==> src/rtl/multicycle_ctrl.sv <==
// Control FSM for a multicycle MIPS datapath with a shared ALU and shared memory.
// Moore outputs from state; pc_en/IRWrite also depend on mem_ready, zero and rst.
module multicycle_ctrl (
    input  logic       clk,
    input  logic       rst,
    input  logic [5:0] opcode,
    input  logic [5:0] funct,
    input  logic       zero,
    input  logic       mem_ready,
    output logic       pc_en,
    output logic [1:0] PCSource,
    output logic       IorD,
    output logic       MemRead,
    output logic       MemWrite,
    output logic       IRWrite,
    output logic       RegWrite,
    output logic [1:0] RegDst,
    output logic [1:0] MemtoReg,
    output logic       ALUSrcA,
    output logic [1:0] ALUSrcB,
    output logic [1:0] ALUOp,
    output logic       ExtZero,
    output logic       illegal,
    output logic [3:0] state
);
    typedef enum logic [3:0] {
        FETCH  = 4'd0,  DECODE = 4'd1,  MEMADR = 4'd2,  MEMRD = 4'd3,
        MEMWB  = 4'd4,  MEMWR  = 4'd5,  EXEC   = 4'd6,  RWB   = 4'd7,
        BRANCH = 4'd8,  IEXEC  = 4'd9,  IWB    = 4'd10, JUMP  = 4'd11,
        JAL    = 4'd12, JR     = 4'd13, TRAP   = 4'd15
    } state_t;

    localparam logic [5:0] OP_RTYPE = 6'b000000;
    localparam logic [5:0] OP_LW    = 6'b100011;
    localparam logic [5:0] OP_SW    = 6'b101011;
    localparam logic [5:0] OP_BEQ   = 6'b000100;
    localparam logic [5:0] OP_BNE   = 6'b000101;
    localparam logic [5:0] OP_ADDI  = 6'b001000;
    localparam logic [5:0] OP_ORI   = 6'b001101;
    localparam logic [5:0] OP_LUI   = 6'b001111;
    localparam logic [5:0] OP_J     = 6'b000010;
    localparam logic [5:0] OP_JAL   = 6'b000011;
    localparam logic [5:0] FN_JR    = 6'b001000;

    state_t cur, nxt;
    logic   zext;

    assign state = cur;
    // Logical immediates use zero extension; IR is stable through IWB so no latch is needed.
    assign zext  = (opcode == OP_ORI) || (opcode == OP_LUI);

    always_ff @(posedge clk) begin
        if (rst) begin
            cur     <= FETCH;
            illegal <= 1'b0;
        end else begin
            cur <= nxt;
            if (nxt == TRAP) illegal <= 1'b1;
        end
    end

    always_comb begin
        nxt      = cur;
        pc_en    = 1'b0;
        PCSource = 2'b00;
        IorD     = 1'b0;
        MemRead  = 1'b0;
        MemWrite = 1'b0;
        IRWrite  = 1'b0;
        RegWrite = 1'b0;
        RegDst   = 2'b00;
        MemtoReg = 2'b00;
        ALUSrcA  = 1'b0;
        ALUSrcB  = 2'b00;
        ALUOp    = 2'b00;
        ExtZero  = 1'b0;
        case (cur)
            FETCH: begin
                MemRead = 1'b1;
                ALUSrcB = 2'b01;
                IRWrite = mem_ready;
                pc_en   = mem_ready;
                if (mem_ready) nxt = DECODE;
            end
            DECODE: begin
                ALUSrcB = 2'b11;
                case (opcode)
                    OP_RTYPE:                nxt = (funct == FN_JR) ? JR : EXEC;
                    OP_LW, OP_SW:            nxt = MEMADR;
                    OP_BEQ, OP_BNE:          nxt = BRANCH;
                    OP_ADDI, OP_ORI, OP_LUI: nxt = IEXEC;
                    OP_J:                    nxt = JUMP;
                    OP_JAL:                  nxt = JAL;
                    default:                 nxt = TRAP;
                endcase
            end
            MEMADR: begin
                ALUSrcA = 1'b1;
                ALUSrcB = 2'b10;
                nxt     = (opcode == OP_SW) ? MEMWR : MEMRD;
            end
            MEMRD: begin
                MemRead = 1'b1;
                IorD    = 1'b1;
                if (mem_ready) nxt = MEMWB;
            end
            MEMWB: begin
                RegWrite = 1'b1;
                MemtoReg = 2'b01;
                nxt      = FETCH;
            end
            MEMWR: begin
                MemWrite = 1'b1;
                IorD     = 1'b1;
                if (mem_ready) nxt = FETCH;
            end
            EXEC: begin
                ALUSrcA = 1'b1;
                ALUOp   = 2'b10;
                nxt     = RWB;
            end
            RWB: begin
                RegWrite = 1'b1;
                RegDst   = 2'b01;
                nxt      = FETCH;
            end
            BRANCH: begin
                // opcode[0] distinguishes bne from beq and inverts the taken sense
                ALUSrcA  = 1'b1;
                ALUOp    = 2'b01;
                PCSource = 2'b01;
                pc_en    = zero ^ opcode[0];
                nxt      = FETCH;
            end
            IEXEC: begin
                ALUSrcA = 1'b1;
                ALUSrcB = 2'b10;
                ALUOp   = 2'b11;
                ExtZero = zext;
                nxt     = IWB;
            end
            IWB: begin
                RegWrite = 1'b1;
                ExtZero  = zext;
                nxt      = FETCH;
            end
            JUMP: begin
                PCSource = 2'b10;
                pc_en    = 1'b1;
                nxt      = FETCH;
            end
            JAL: begin
                PCSource = 2'b10;
                pc_en    = 1'b1;
                RegWrite = 1'b1;
                RegDst   = 2'b10;
                MemtoReg = 2'b10;
                nxt      = FETCH;
            end
            JR: begin
                PCSource = 2'b11;
                pc_en    = 1'b1;
                nxt      = FETCH;
            end
            TRAP:    nxt = TRAP;
            default: nxt = FETCH;
        endcase
        if (rst) begin
            pc_en   = 1'b0;
            IRWrite = 1'b0;
        end
    end
endmodule

==> config.mk <==
export PLATFORM = ihp-sg13g2
export DESIGN_NAME = multicycle_ctrl
export DESIGN_NICKNAME = d
export VERILOG_FILES = /design/src/rtl/multicycle_ctrl.sv
export SDC_FILE = /design/constraint.sdc
export NUM_CORES = 1
export LEC_CHECK = 0
export BUFFER_PORTS_ARGS = -buffer_cell sg13g2_buf_2
export CORE_AREA = 18 18 81 84
export CTS_CLUSTER_SIZE = 7
export DETAILED_ROUTE_END_ITERATION = 7
export DIE_AREA = 0 0 99 102
export PLACE_DENSITY = 0.68
export SYNTH_ARGS = -nofsm -noshare
export SYNTH_HDL_FRONTEND = slang
export SYNTH_SLANG_ARGS = --single-unit
==> constraint.sdc <==
create_clock -name clk -period 3.33 [get_ports clk]
set_input_delay 0.666 -clock clk [delete_from_list [all_inputs] [get_ports clk]]
set_output_delay 0.666 -clock clk [all_outputs]
set_load 0.05 [all_outputs]
==> metrics.md, run 1 <==
| Metric | Value |
|---|---|
| Global-route usage over all layers | `0.0530` |
| Switch Pwr | `0.341 mW` |
| Total number of vias | `1075` |
| Most frequent cells in the layout | `buf_2, nor2_1, nor3_1` |
| Sw frac | `0.564` |
| I/O Buffers | `38` |
| DIE HEIGHT | `102 µm` |
| Die area | `10100 µm²` |
| WL Metal2 | `2.14 mm` |
| Worst-path clk slew | `40 ps` |
| Initial antenna violation count | `0` |
| Finished Layout Cells | `181` |
| Synth top area share | `0.164` |
| Setup bufs post-CTS | `0` |
| P_leak | `140 nW` |
| Worst skew pair latency | `140 ps` |
| Commonest non-fill, non-tap cell in the layout | `buf_2` |
| Max-Cap Viols | `0` |
| Final wirelength | `3.92 mm` |
| CTS Sinks | `5` |
| Buf+Inv Stages, Crit Path | `2` |
| Row count | `17` |
| Crit-path cells | `buf_2, xor2_1, a22oi_1, o21ai_1, nand2b_1, a21oi_1, buf_2` |
| R2r setup slk | `2090 ps` |
| Internal power | `0.264 mW` |
| TritonRoute pass-1 iters | `4` |
| Part of the power in registers | `0.200` |
| Number of synthesized register bits | `5` |
| Fillers | `267` |
| Num CTS Buffers | `3` |
| Vias in the first global route | `1032` |
| PD cells | `324 nW/µm²` |
| Mapped Avg Cell Area | `11.2 µm²` |
| DRC Markers | `0` |
| Post-DP HPWL | `3.30 mm` |
| Worst path slowest cell | `buf_2` |
| Final WS setup | `1310 ps` |
| Dpl cells | `177` |
| Final core occ | `0.466` |
| Post-DR vias/cell | `5.94` |
| Final Skew | `5.08 ps` |
| Core area | `4010 µm²` |
| Slowest cell delay on critical path | `160 ps` |
| Nets | `198` |
| Largest net degree at the start of global routing | `9` |
| First-pass GRT wire length | `6.19 mm` |
| CTS tree | `done` |
| Family with the most delay on the worst path | `compound AO/OA/AOI/OAI gates` |
| Setup violations, final | `0` |
| CP most frequent cell | `buf_2` |
| Syn-to-layout area delta | `25.2%` |
| Top-Level Pins | `39` |
| Comb power frac | `0.746` |
| 1st-iter DRT viols | `72` |
| CP Capture Type | `primary output` |
| Worst-case clock buffer depth | `2` |
| Yosys cell types | `32` |
| Fmax | `496 MHz` |
| N_diodes | `0` |
| Final Hold Viols | `0` |
| CP arrival | `1350 ps` |
| RePlAce Congestion | `0.508` |
| TAP cells | `0` |
| Yosys Warn Count | `1` |
| Setup tns final | `0 ps` |
| Sequential share of the synthesized area | `0.164` |
| Crit path max fanout | `2` |
| Wire per inst | `21.7 µm` |
| # hold bufs at CTS | `0` |
| Startpoint types | `primary input` |
| CTS root buf | `buf_2` |
| Slew Limit Fails | `0` |
| Power share of the clock group | `0.054` |
| RSZ-0062 raised after global routing | `false` |
| Fin crit period | `2020 ps` |
| Cell area after synthesis | `1490 µm²` |
| Initial cell density of the core | `0.372` |
| Pre-CTS setup slack | `1320 ps` |
| Worst-margin pin slew | `232 ps` |
| Slew HR | `0.908` |
| Grt ovf | `0` |
| Status | `complete, no violations` |
| Crit Path Class | `primary input to primary output` |
| Post-synthesis instance total | `133` |
| Metal4 Wirelength | `99 µm` |
| Post-synth top area cell | `dfrbpq_1` |
| Die W | `99 µm` |
| Max H-tree Level | `1` |
| WP data required | `2660 ps` |
| Number of gates resized after CTS | `0` |
| Worst Hold Class | `register to register` |
| VDD IR max | `2.42 mV` |
| WL Metal3 | `1.68 mm` |
| Final period util | `0.606` |
| DRT antenna net count | `0` |
| Largest cells by area after synthesis | `dfrbpq_1, nor2_1, nor3_1` |
| Layout cell share with drive strength beyond 1 | `0.265` |
| Max-fanout violation count | `0` |
## Yosys cell counts (all sizes together)
library cell,number
or3,1
and2,5
a221oi,3
nor3,14
nand4,1
nand3,1
buf,8
nand2,9
nor2,20
nor4,6
a21oi,12
tiehi,1
nand3b,2
a22oi,3
a21o,2
or2,4
xnor2,1
o21ai,10
inv,8
nand2b,6
dfrbpq,5
nor2b,7
mux2,2
xor2,2
## layer usage
layer   global-route usage  part of all wire  up-vias
Metal5                   0                 0        -
Metal4                   0             0.025        0
Metal3              0.0740              0.43       35
Metal2               0.145              0.55      487
Metal1                   -                 -      553
## registers in the layout, summed over array words and instances (netlist names)
signal	cells
illegal	1
state	4
## per-stage QoR
| stage | instance area (µm²) | hold slack [ps] | total power [mW] |
|---|---|---|---|
| after global routing | 1870 | 338 | 0.644 |
| final | 1870 | 294 | 0.605 |
| after global placement | 1830 | 285 | 0.567 |
| after detailed placement | 1830 | 292 | 0.570 |
| after CTS | 1870 | 304 | 0.605 |
| after floorplan | 1520 | 414 | 0.454 |
## tightest hold or removal path, delay by kind of cell, from the launching register on
family | cells | cell delay (ps)
flip-flops | 1 | 180
AO/OA/AOI/OAI | 1 | 40
AND/OR/NAND/NOR | 1 | 40
## final timing paths
kind | startpoint | to | depth (start not counted)
hold / removal | illegal$_SDFFE_PP0P_ | illegal$_SDFFE_PP0P_ | 2
setup reg to reg | state[1]$_SDFF_PP0_ | illegal$_SDFFE_PP0P_ | 7
hold reg to reg | illegal$_SDFFE_PP0P_ | illegal$_SDFFE_PP0P_ | 2
setup / recovery | opcode[0] | pc_en | 7
## logic make-up (layout without fill, tap and decap cells)
group / count (synthesis) / in the layout / share of synthesized area
simple gates: 76 / 76 / 0.473
compound gates: 30 / 30 / 0.202
buf+inv: 16 / 60 / 0.102
flops: 5 / 5 / 0.164
xor+xnor: 3 / 3 / 0.0292
mux: 2 / 2 / 0.0243
other cells: 1 / 5 / 0.00487
## layout make-up
| class | count | area [µm²] | share of cell area |
|---|---|---|---|
| clock inverter | 1 | 5.44 | 0.00292 |
| inverter | 8 | 49.0 | 0.0262 |
| timing repair buffer | 48 | 417 | 0.224 |
| multi-input combinational | 111 | 1090 | 0.582 |
| clock buffer | 3 | 27.2 | 0.0146 |
| sequential | 5 | 245 | 0.131 |
| tie | 5 | 36.3 | 0.0194 |
## power groups by stage
stage | clock network (mW) | logic, mW | registers (mW)
finish | 0.0325 | 0.452 | 0.121
global placement | 0 | 0.447 | 0.121
CTS | 0.0334 | 0.450 | 0.121
global route | 0.0374 | 0.483 | 0.124
detailed placement | 0 | 0.449 | 0.122
floorplan | 0 | 0.304 | 0.150
Power figures use the tool's default switching activity.
==> run 2: changes to the inputs <==
--- a/config.mk
+++ b/config.mk
@@ -10,7 +10,7 @@
 export CTS_CLUSTER_SIZE = 7
 export DETAILED_ROUTE_END_ITERATION = 7
 export DIE_AREA = 0 0 99 102
-export PLACE_DENSITY = 0.68
+export PLACE_DENSITY = 0.7
 export SYNTH_ARGS = -nofsm -noshare
 export SYNTH_HDL_FRONTEND = slang
 export SYNTH_SLANG_ARGS = --single-unit
==> constraint.sdc (replaced) <==
create_clock -name clk -period 1.7 [get_ports clk]
set_input_delay 0.34 -clock clk [delete_from_list [all_inputs] [get_ports clk]]
set_output_delay 0.34 -clock clk [all_outputs]
set_load 0.05 [all_outputs]
==> metrics.md, run 2 (synthesis gave the netlist of run 1 again) <==
| Metric | Value |
|---|---|
| Status | `complete, no violations (unchanged)` |
| VDD IR max | `2.69 mV (was 2.42 mV)` |
| Vias in the first global route | `1024 (was 1032)` |
| Largest net degree at the start of global routing | `9 (unchanged)` |
| R2r setup slk | `410 ps (was 2090 ps)` |
| HP Start | `illegal$_SDFFE_PP0P_ (unchanged)` |
| Core area | `4010 µm² (unchanged)` |
| Post-DP Area | `1850 µm² (was 1830 µm²)` |
| 1st-iter DRT viols | `86 (was 72)` |
| RSZ-0062 raised after global routing | `false (unchanged)` |
| Setup bufs post-CTS | `0 (unchanged)` |
| CP Capture Type | `primary output (unchanged)` |
| Setup violations, final | `0 (unchanged)` |
| Worst-path clk slew | `30 ps (was 40 ps)` |
| Fmax | `674 MHz` |
| Max H-tree Level | `1 (unchanged)` |
| DIE HEIGHT | `102 µm (unchanged)` |
| Crit Path Class | `register to primary output (was primary input to primary output)` |
| Startpoint types | `register (was primary input)` |
| Worst Hold Class | `register to register (unchanged)` |
| Hold Path Depth | `2 (unchanged)` |
| Syn-to-layout area delta | `26.4% (was 25.2%)` |
| TritonRoute pass-1 iters | `4 (unchanged)` |
| Die W | `99 µm (unchanged)` |
| Fin crit period | `1480 ps` |
| CTS tree | `done (unchanged)` |
| Final core occ | `0.470 (was 0.466)` |
| Crit path max fanout | `7 (was 2)` |
| Nets | `199 (was 198)` |
| Final wirelength | `3.88 mm (was 3.92 mm)` |
| Worst skew pair latency | `130 ps (was 140 ps)` |
| WP data required | `1360 ps (was 2660 ps)` |
| P_leak | `137 nW (was 140 nW)` |
| N_diodes | `0 (unchanged)` |
| Post-DR vias/cell | `5.90 (was 5.94)` |
| DRT antenna net count | `0 (unchanged)` |
| Max-fanout violation count | `0 (unchanged)` |
| Wire per inst | `21.3 µm (was 21.7 µm)` |
| Post-DP HPWL | `3.36 mm (was 3.30 mm)` |
| Num CTS Buffers | `3 (unchanged)` |
| Total power | `1.19 mW (was 0.605 mW)` |
| Worst r2r path cells | `8 (was 7)` |
| Top-Level Pins | `39 (unchanged)` |
| CP arrival | `1140 ps (was 1350 ps)` |
| TAP cells | `0 (unchanged)` |
| Grt ovf | `0 (unchanged)` |
| Hold slack | `299 ps (was 294 ps)` |
| Worst-margin pin slew | `217 ps (was 232 ps)` |
| RePlAce Congestion | `0.526 (was 0.508)` |
| Total number of vias | `1074 (was 1075)` |
| Number of gates resized after CTS | `0 (unchanged)` |
| PD cells | `630 nW/µm² (was 324 nW/µm²)` |
| Max reg flops | `4 (unchanged)` |
| R2r endpoint | `illegal$_SDFFE_PP0P_ (unchanged)` |
| Max-Cap Viols | `0 (unchanged)` |
| Row count | `17 (unchanged)` |
| CTS root buf | `buf_2 (unchanged)` |
| Die area | `10100 µm² (unchanged)` |
| WHS Endpoint | `illegal$_SDFFE_PP0P_ (unchanged)` |
| Final Hold Viols | `0 (unchanged)` |
| Worst-case clock buffer depth | `2 (unchanged)` |
| Setup tns final | `0 ps (unchanged)` |
| Slew HR | `0.914 (was 0.908)` |
| DRC Markers | `0 (unchanged)` |
| Initial antenna violation count | `0 (unchanged)` |
| Layout cell share with drive strength beyond 1 | `0.275 (was 0.265)` |
| Final Skew | `0.195 ps (was 5.08 ps)` |
| Initial cell density of the core | `0.372 (unchanged)` |
| R2R Path Start | `state[1]$_SDFF_PP0_ (unchanged)` |
| CTS Sinks | `5 (unchanged)` |
| # hold bufs at CTS | `0 (unchanged)` |
| Most frequent cells in the layout | `buf_2, nor2_1, nor3_1, a21oi_1, buf_1 (was buf_2, nor2_1, nor3_1)` |
| Slew Limit Fails | `0 (unchanged)` |
| Global-route usage over all layers | `0.0544 (was 0.0530)` |
| Commonest non-fill, non-tap cell in the layout | `buf_2 (unchanged)` |
| I/O Buffers | `38 (unchanged)` |
| First-pass GRT wire length | `6.44 mm (was 6.19 mm)` |
| Design Area, Final | `1890 µm² (was 1870 µm²)` |
| Final period util | `0.873` |
-- run 2: cell types whose count changed in the layout (fill, tap and decap cells not counted) --
cell	before	now
nor3_2	1	2
nor2_1	20	19
buf_1	10	11
nor2_2	0	1
nor3_1	13	12
-- run 2: how the worst max path moves through the flow --
stage / start / to / cells past startpoint
after global routing: state[3]$_SDFF_PP0_ / pc_en / 6
final: state[1]$_SDFF_PP0_ / pc_en / 6
after CTS: state[1]$_SDFF_PP0_ / pc_en / 6
after global placement: opcode[0] / illegal$_SDFFE_PP0P_ / 8
after detailed placement: opcode[0] / illegal$_SDFFE_PP0P_ / 8
after floorplan: state[1]$_SDFF_PP0_ / IRWrite / 3
-- run 2: stage by stage --
stage / std cells / worst slack (ps)
floorplan: 137 / 66.2
global placement: 178 / 306
detailed placement: 178 / 261
CTS: 182 / 227
global route: 182 / 99.6
finish: 182 / 216
-- run 2: power breakdown --
part	switching [mW]	internal (mW)
Sequential	0.0265	0.211
Combinational	0.616	0.273
Clock	0.0252	0.0362
Total	0.668	0.520
-- run 2: layout make-up --
type                            count  area (µm²)
Inverter                            8        49.0
Tie cell                            5        36.3
Clock buffer                        3        27.2
Sequential cell                     5         245
Timing Repair Buffer               49         425
Fill cell                         276        2120
Multi-Input combinational cell    111        1100
Clock inverter                      1        5.44
-- run 2: critical path: stages, from the launching register on --
cell      delay, ps
dfrbpq_1        200
buf_1           150
buf_1           160
nand2_1         120
or2_1           140
a21oi_1          80
buf_2           160
-- run 2: per-layer routing --
layer	vias up	track usage	wire length, µm
Metal1	553	-	-
Metal2	479	0.150	2070
Metal3	39	0.0754	1660
Metal4	3	0	136
Metal5	-	0	12
==> run 3: changes to the inputs <==
--- a/config.mk
+++ b/config.mk
@@ -5,12 +5,13 @@
 export SDC_FILE = /design/constraint.sdc
 export NUM_CORES = 1
 export LEC_CHECK = 0
+export ABC_AREA = 1
 export BUFFER_PORTS_ARGS = -buffer_cell sg13g2_buf_2
 export CORE_AREA = 18 18 81 84
 export CTS_CLUSTER_SIZE = 7
 export DETAILED_ROUTE_END_ITERATION = 7
 export DIE_AREA = 0 0 99 102
-export PLACE_DENSITY = 0.7
+export PLACE_DENSITY = 0.64
 export SYNTH_ARGS = -nofsm -noshare
 export SYNTH_HDL_FRONTEND = slang
 export SYNTH_SLANG_ARGS = --single-unit
==> metrics.md, run 3 <==
| Metric | Value |
|---|---|
| Status | `complete, no violations (unchanged)` |
| R2R Path Start | `state[1]$_SDFF_PP0_ (unchanged)` |
| Max H-tree Level | `1 (unchanged)` |
| RSZ-0062 raised after global routing | `false (unchanged)` |
| R2r endpoint | `illegal$_SDFFE_PP0P_ (unchanged)` |
| 1st-iter DRT viols | `37 (was 86)` |
| Max reg flops | `4 (unchanged)` |
| Worst path slowest cell | `dfrbpq_1 (unchanged)` |
| Row count | `17 (unchanged)` |
| DRC Markers | `0 (unchanged)` |
| Crit Path Class | `register to primary output (unchanged)` |
| Worst r2r path cells | `12 (was 8)` |
| Dpl cells | `171 (was 178)` |
| Most frequent cells in the layout | `buf_2, nor2_1, nand2_1 (was buf_2, nor2_1, nor3_1, a21oi_1, buf_1)` |
| Post-DP HPWL | `2.90 mm (was 3.36 mm)` |
| Die area | `10100 µm² (unchanged)` |
| Max-fanout violation count | `0 (unchanged)` |
| Startpoint types | `register (unchanged)` |
| PD cells | `588 nW/µm² (was 630 nW/µm²)` |
| Setup violations, final | `0 (unchanged)` |
| DRT antenna net count | `0 (unchanged)` |
| N_diodes | `0 (unchanged)` |
| Yosys Warn Count | `1 (unchanged)` |
| Largest net degree at the start of global routing | `9 (unchanged)` |
| Family with the most delay on the worst path | `buffers and inverters (unchanged)` |
| Commonest non-fill, non-tap cell in the layout | `buf_2 (unchanged)` |
| CTS Sinks | `5 (unchanged)` |
| CTS root buf | `buf_2 (unchanged)` |
| Final wirelength | `3.33 mm (was 3.88 mm)` |
| Buf+Inv Stages, Crit Path | `3 (unchanged)` |
| Number of synthesized register bits | `5 (unchanged)` |
| Top-Level Pins | `39 (unchanged)` |
| # hold bufs at CTS | `0 (unchanged)` |
| Initial cell density of the core | `0.322 (was 0.372)` |
| Wire per inst | `19.0 µm (was 21.3 µm)` |
| Yosys cell types | `22 (was 32)` |
| Slew Limit Fails | `0 (unchanged)` |
| Fin crit period | `1430 ps (was 1480 ps)` |
| RePlAce Congestion | `0.550 (was 0.526)` |
| TritonRoute pass-1 iters | `2 (was 4)` |
| Num CTS Buffers | `3 (unchanged)` |
| Area of the multi-input gates | `945 µm² (was 1100 µm²)` |
| Worst-margin pin slew | `226 ps (was 217 ps)` |
| Setup tns final | `0 ps (unchanged)` |
| Fillers | `284 (was 276)` |
| CP Capture Type | `primary output (unchanged)` |
| Cell area after synthesis | `1290 µm² (was 1490 µm²)` |
| I/O Buffers | `38 (unchanged)` |
| Prevailing post-synth register cell | `dfrbpq_1 (unchanged)` |
| Most common cell in the netlist | `nor2_1 (unchanged)` |
| Die W | `99 µm (unchanged)` |
| Final Skew | `0.959 ps (was 0.195 ps)` |
| Hold Path Depth | `2 (unchanged)` |
| CP arrival | `1090 ps (was 1140 ps)` |
| Synth cell count leaders | `nor2_1, nand2_1, nand3_1 (was nor2_1, nor3_1, a21oi_1)` |
| CTS tree | `done (unchanged)` |
| Worst-path clk slew | `40 ps (was 30 ps)` |
| Largest cells by area after synthesis | `dfrbpq_1, nor2_1, nand2_1 (was dfrbpq_1, nor2_1, nor3_1)` |
| VDD IR max | `3.39 mV (was 2.69 mV)` |
| Core area | `4010 µm² (unchanged)` |
| Number of gates resized after CTS | `0 (unchanged)` |
| Global-route usage over all layers | `0.0480 (was 0.0544)` |
| Final period util | `0.842 (was 0.873)` |
| Crit path max fanout | `8 (was 7)` |
| Slew HR | `0.910 (was 0.914)` |
| Post-DR vias/cell | `4.83 (was 5.90)` |
| Max-Cap Viols | `0 (unchanged)` |
| Total number of vias | `846 (was 1074)` |
| Post-synthesis instance total | `129 (was 133)` |
| P_leak | `149 nW (was 137 nW)` |
| Sequential share of the synthesized area | `0.190 (was 0.164)` |
| Vias in the first global route | `889 (was 1024)` |
| First-pass GRT wire length | `5.58 mm (was 6.44 mm)` |
| TAP cells | `0 (unchanged)` |
| Setup bufs post-CTS | `0 (unchanged)` |
| Slowest cell delay on critical path | `180 ps (was 200 ps)` |
| Worst-case clock buffer depth | `2 (unchanged)` |
| Finished Layout Cells | `175 (was 182)` |
| Grt ovf | `0 (unchanged)` |
| WP data required | `1360 ps (about the same)` |
| Post-synth top area cell | `dfrbpq_1 (unchanged)` |
| Sequential Area | `247 µm² (was 245 µm²)` |
| Synth top area share | `0.190 (was 0.164)` |
| Worst skew pair latency | `140 ps (was 130 ps)` |
| R2r setup slk | `490 ps (was 410 ps)` |
| Mapped Avg Cell Area | `10.0 µm² (was 11.2 µm²)` |
| DIE HEIGHT | `102 µm (unchanged)` |
| Crit-path cells | `buf_1, nand2_2, inv_2, nand2_1, o21ai_1, a21oi_1, a21oi_2, buf_2 (was buf_1, buf_1, nand2_1, or2_1, a21oi_1, buf_2)` |
| Fmax | `699 MHz (was 674 MHz)` |
| HP Start | `illegal$_SDFFE_PP0P_ (unchanged)` |
| Layout cell share with drive strength beyond 1 | `0.383 (was 0.275)` |
| WHS Endpoint | `illegal$_SDFFE_PP0P_ (unchanged)` |
| Syn-to-layout area delta | `32.1% (was 26.4%)` |
| Final Hold Viols | `0 (unchanged)` |
| Worst Hold Class | `register to register (unchanged)` |
| Initial antenna violation count | `0 (unchanged)` |
| Hold slack | `302 ps (was 299 ps)` |
| Nets | `192 (was 199)` |
==> run 3: cell types whose count changed in the layout (fill, tap and decap cells not counted), moves of 7 or more <==
cell     change
buf_1       -10
nand3_1     +10
nand2_2      +7
nor2_2       +8
nand2_1     +15
nor3_1      -11
==> run 3: how the worst max path moves through the flow <==
stage | end | depth (start not counted) | start | slack [ps]
5_1_grt | pc_en | 8 | state[1]$_SDFF_PP0_ | 170
2_1_floorplan | pc_en | 4 | state[3]$_SDFF_PP0_ | 40
4_1_cts | pc_en | 8 | state[1]$_SDFF_PP0_ | 270
6_report | pc_en | 8 | state[1]$_SDFF_PP0_ | 270
3_3_place_gp | pc_en | 8 | state[1]$_SDFF_PP0_ | 430
3_5_place_dp | pc_en | 8 | state[1]$_SDFF_PP0_ | 420
==> run 3: metrics by stage <==
step	worst slack [ps]	cell area (µm²)	util	total power [mW]
global placement	431	1670	0.417	0.932
global route	172	1700	0.425	1.07
floorplan	36.2	1330	-	0.737
detailed placement	422	1670	0.417	0.939
CTS	265	1700	0.425	1.01
finish	269	1700	0.425	1.00
==> run 3: cells by family (layout without fill, tap and decap cells) <==
| group | count (synthesis) | count (layout) | share of synthesized area |
|---|---|---|---|
| simple gates | 93 | 93 | 0.622 |
| compound gates | 13 | 13 | 0.0956 |
| buf+inv | 16 | 58 | 0.0759 |
| other cells | 1 | 5 | 0.00563 |
| flops | 5 | 5 | 0.190 |
| xor+xnor | 1 | 1 | 0.0113 |
==> run 3: power by group <==
part / switching, mW / total [mW] / internal (mW)
clock: 0.0273 / 0.0637 / 0.0363
sequential: 0.0244 / 0.232 / 0.208
combinational: 0.515 / 0.705 / 0.190
total: 0.567 / 1.00 / 0.434
==> run 3: worst register-to-register path: stages (launching register included) <==
cell and delay [ps]:
dfrbpq_1 180, buf_1 170, nand2_2 130, inv_2 60, nand2_1 70, nor2_1 90
nand3b_1 90, nor2b_1 60, nand2_1 50, nand2_2 50, nor2_2 60, nand2_2 60
nand2_2 30
==> run 3: area by class of cell <==
| type | count | share of cell area |
|---|---|---|
| clock buffer | 3 | 0.0160 |
| sequential | 5 | 0.145 |
| timing repair buffer | 39 | 0.207 |
| tie | 5 | 0.0213 |
| inverter | 15 | 0.0532 |
| clock inverter | 1 | 0.00319 |
| multi-input combinational | 107 | 0.555 |
==> run 3: per-layer routing <==
layer	wire [µm]	vias to the layer above	track usage
Metal3	1480	6	0.0684
Metal5	0	-	0
Metal1	-	495	-
Metal2	1840	345	0.130
Metal4	13	0	0
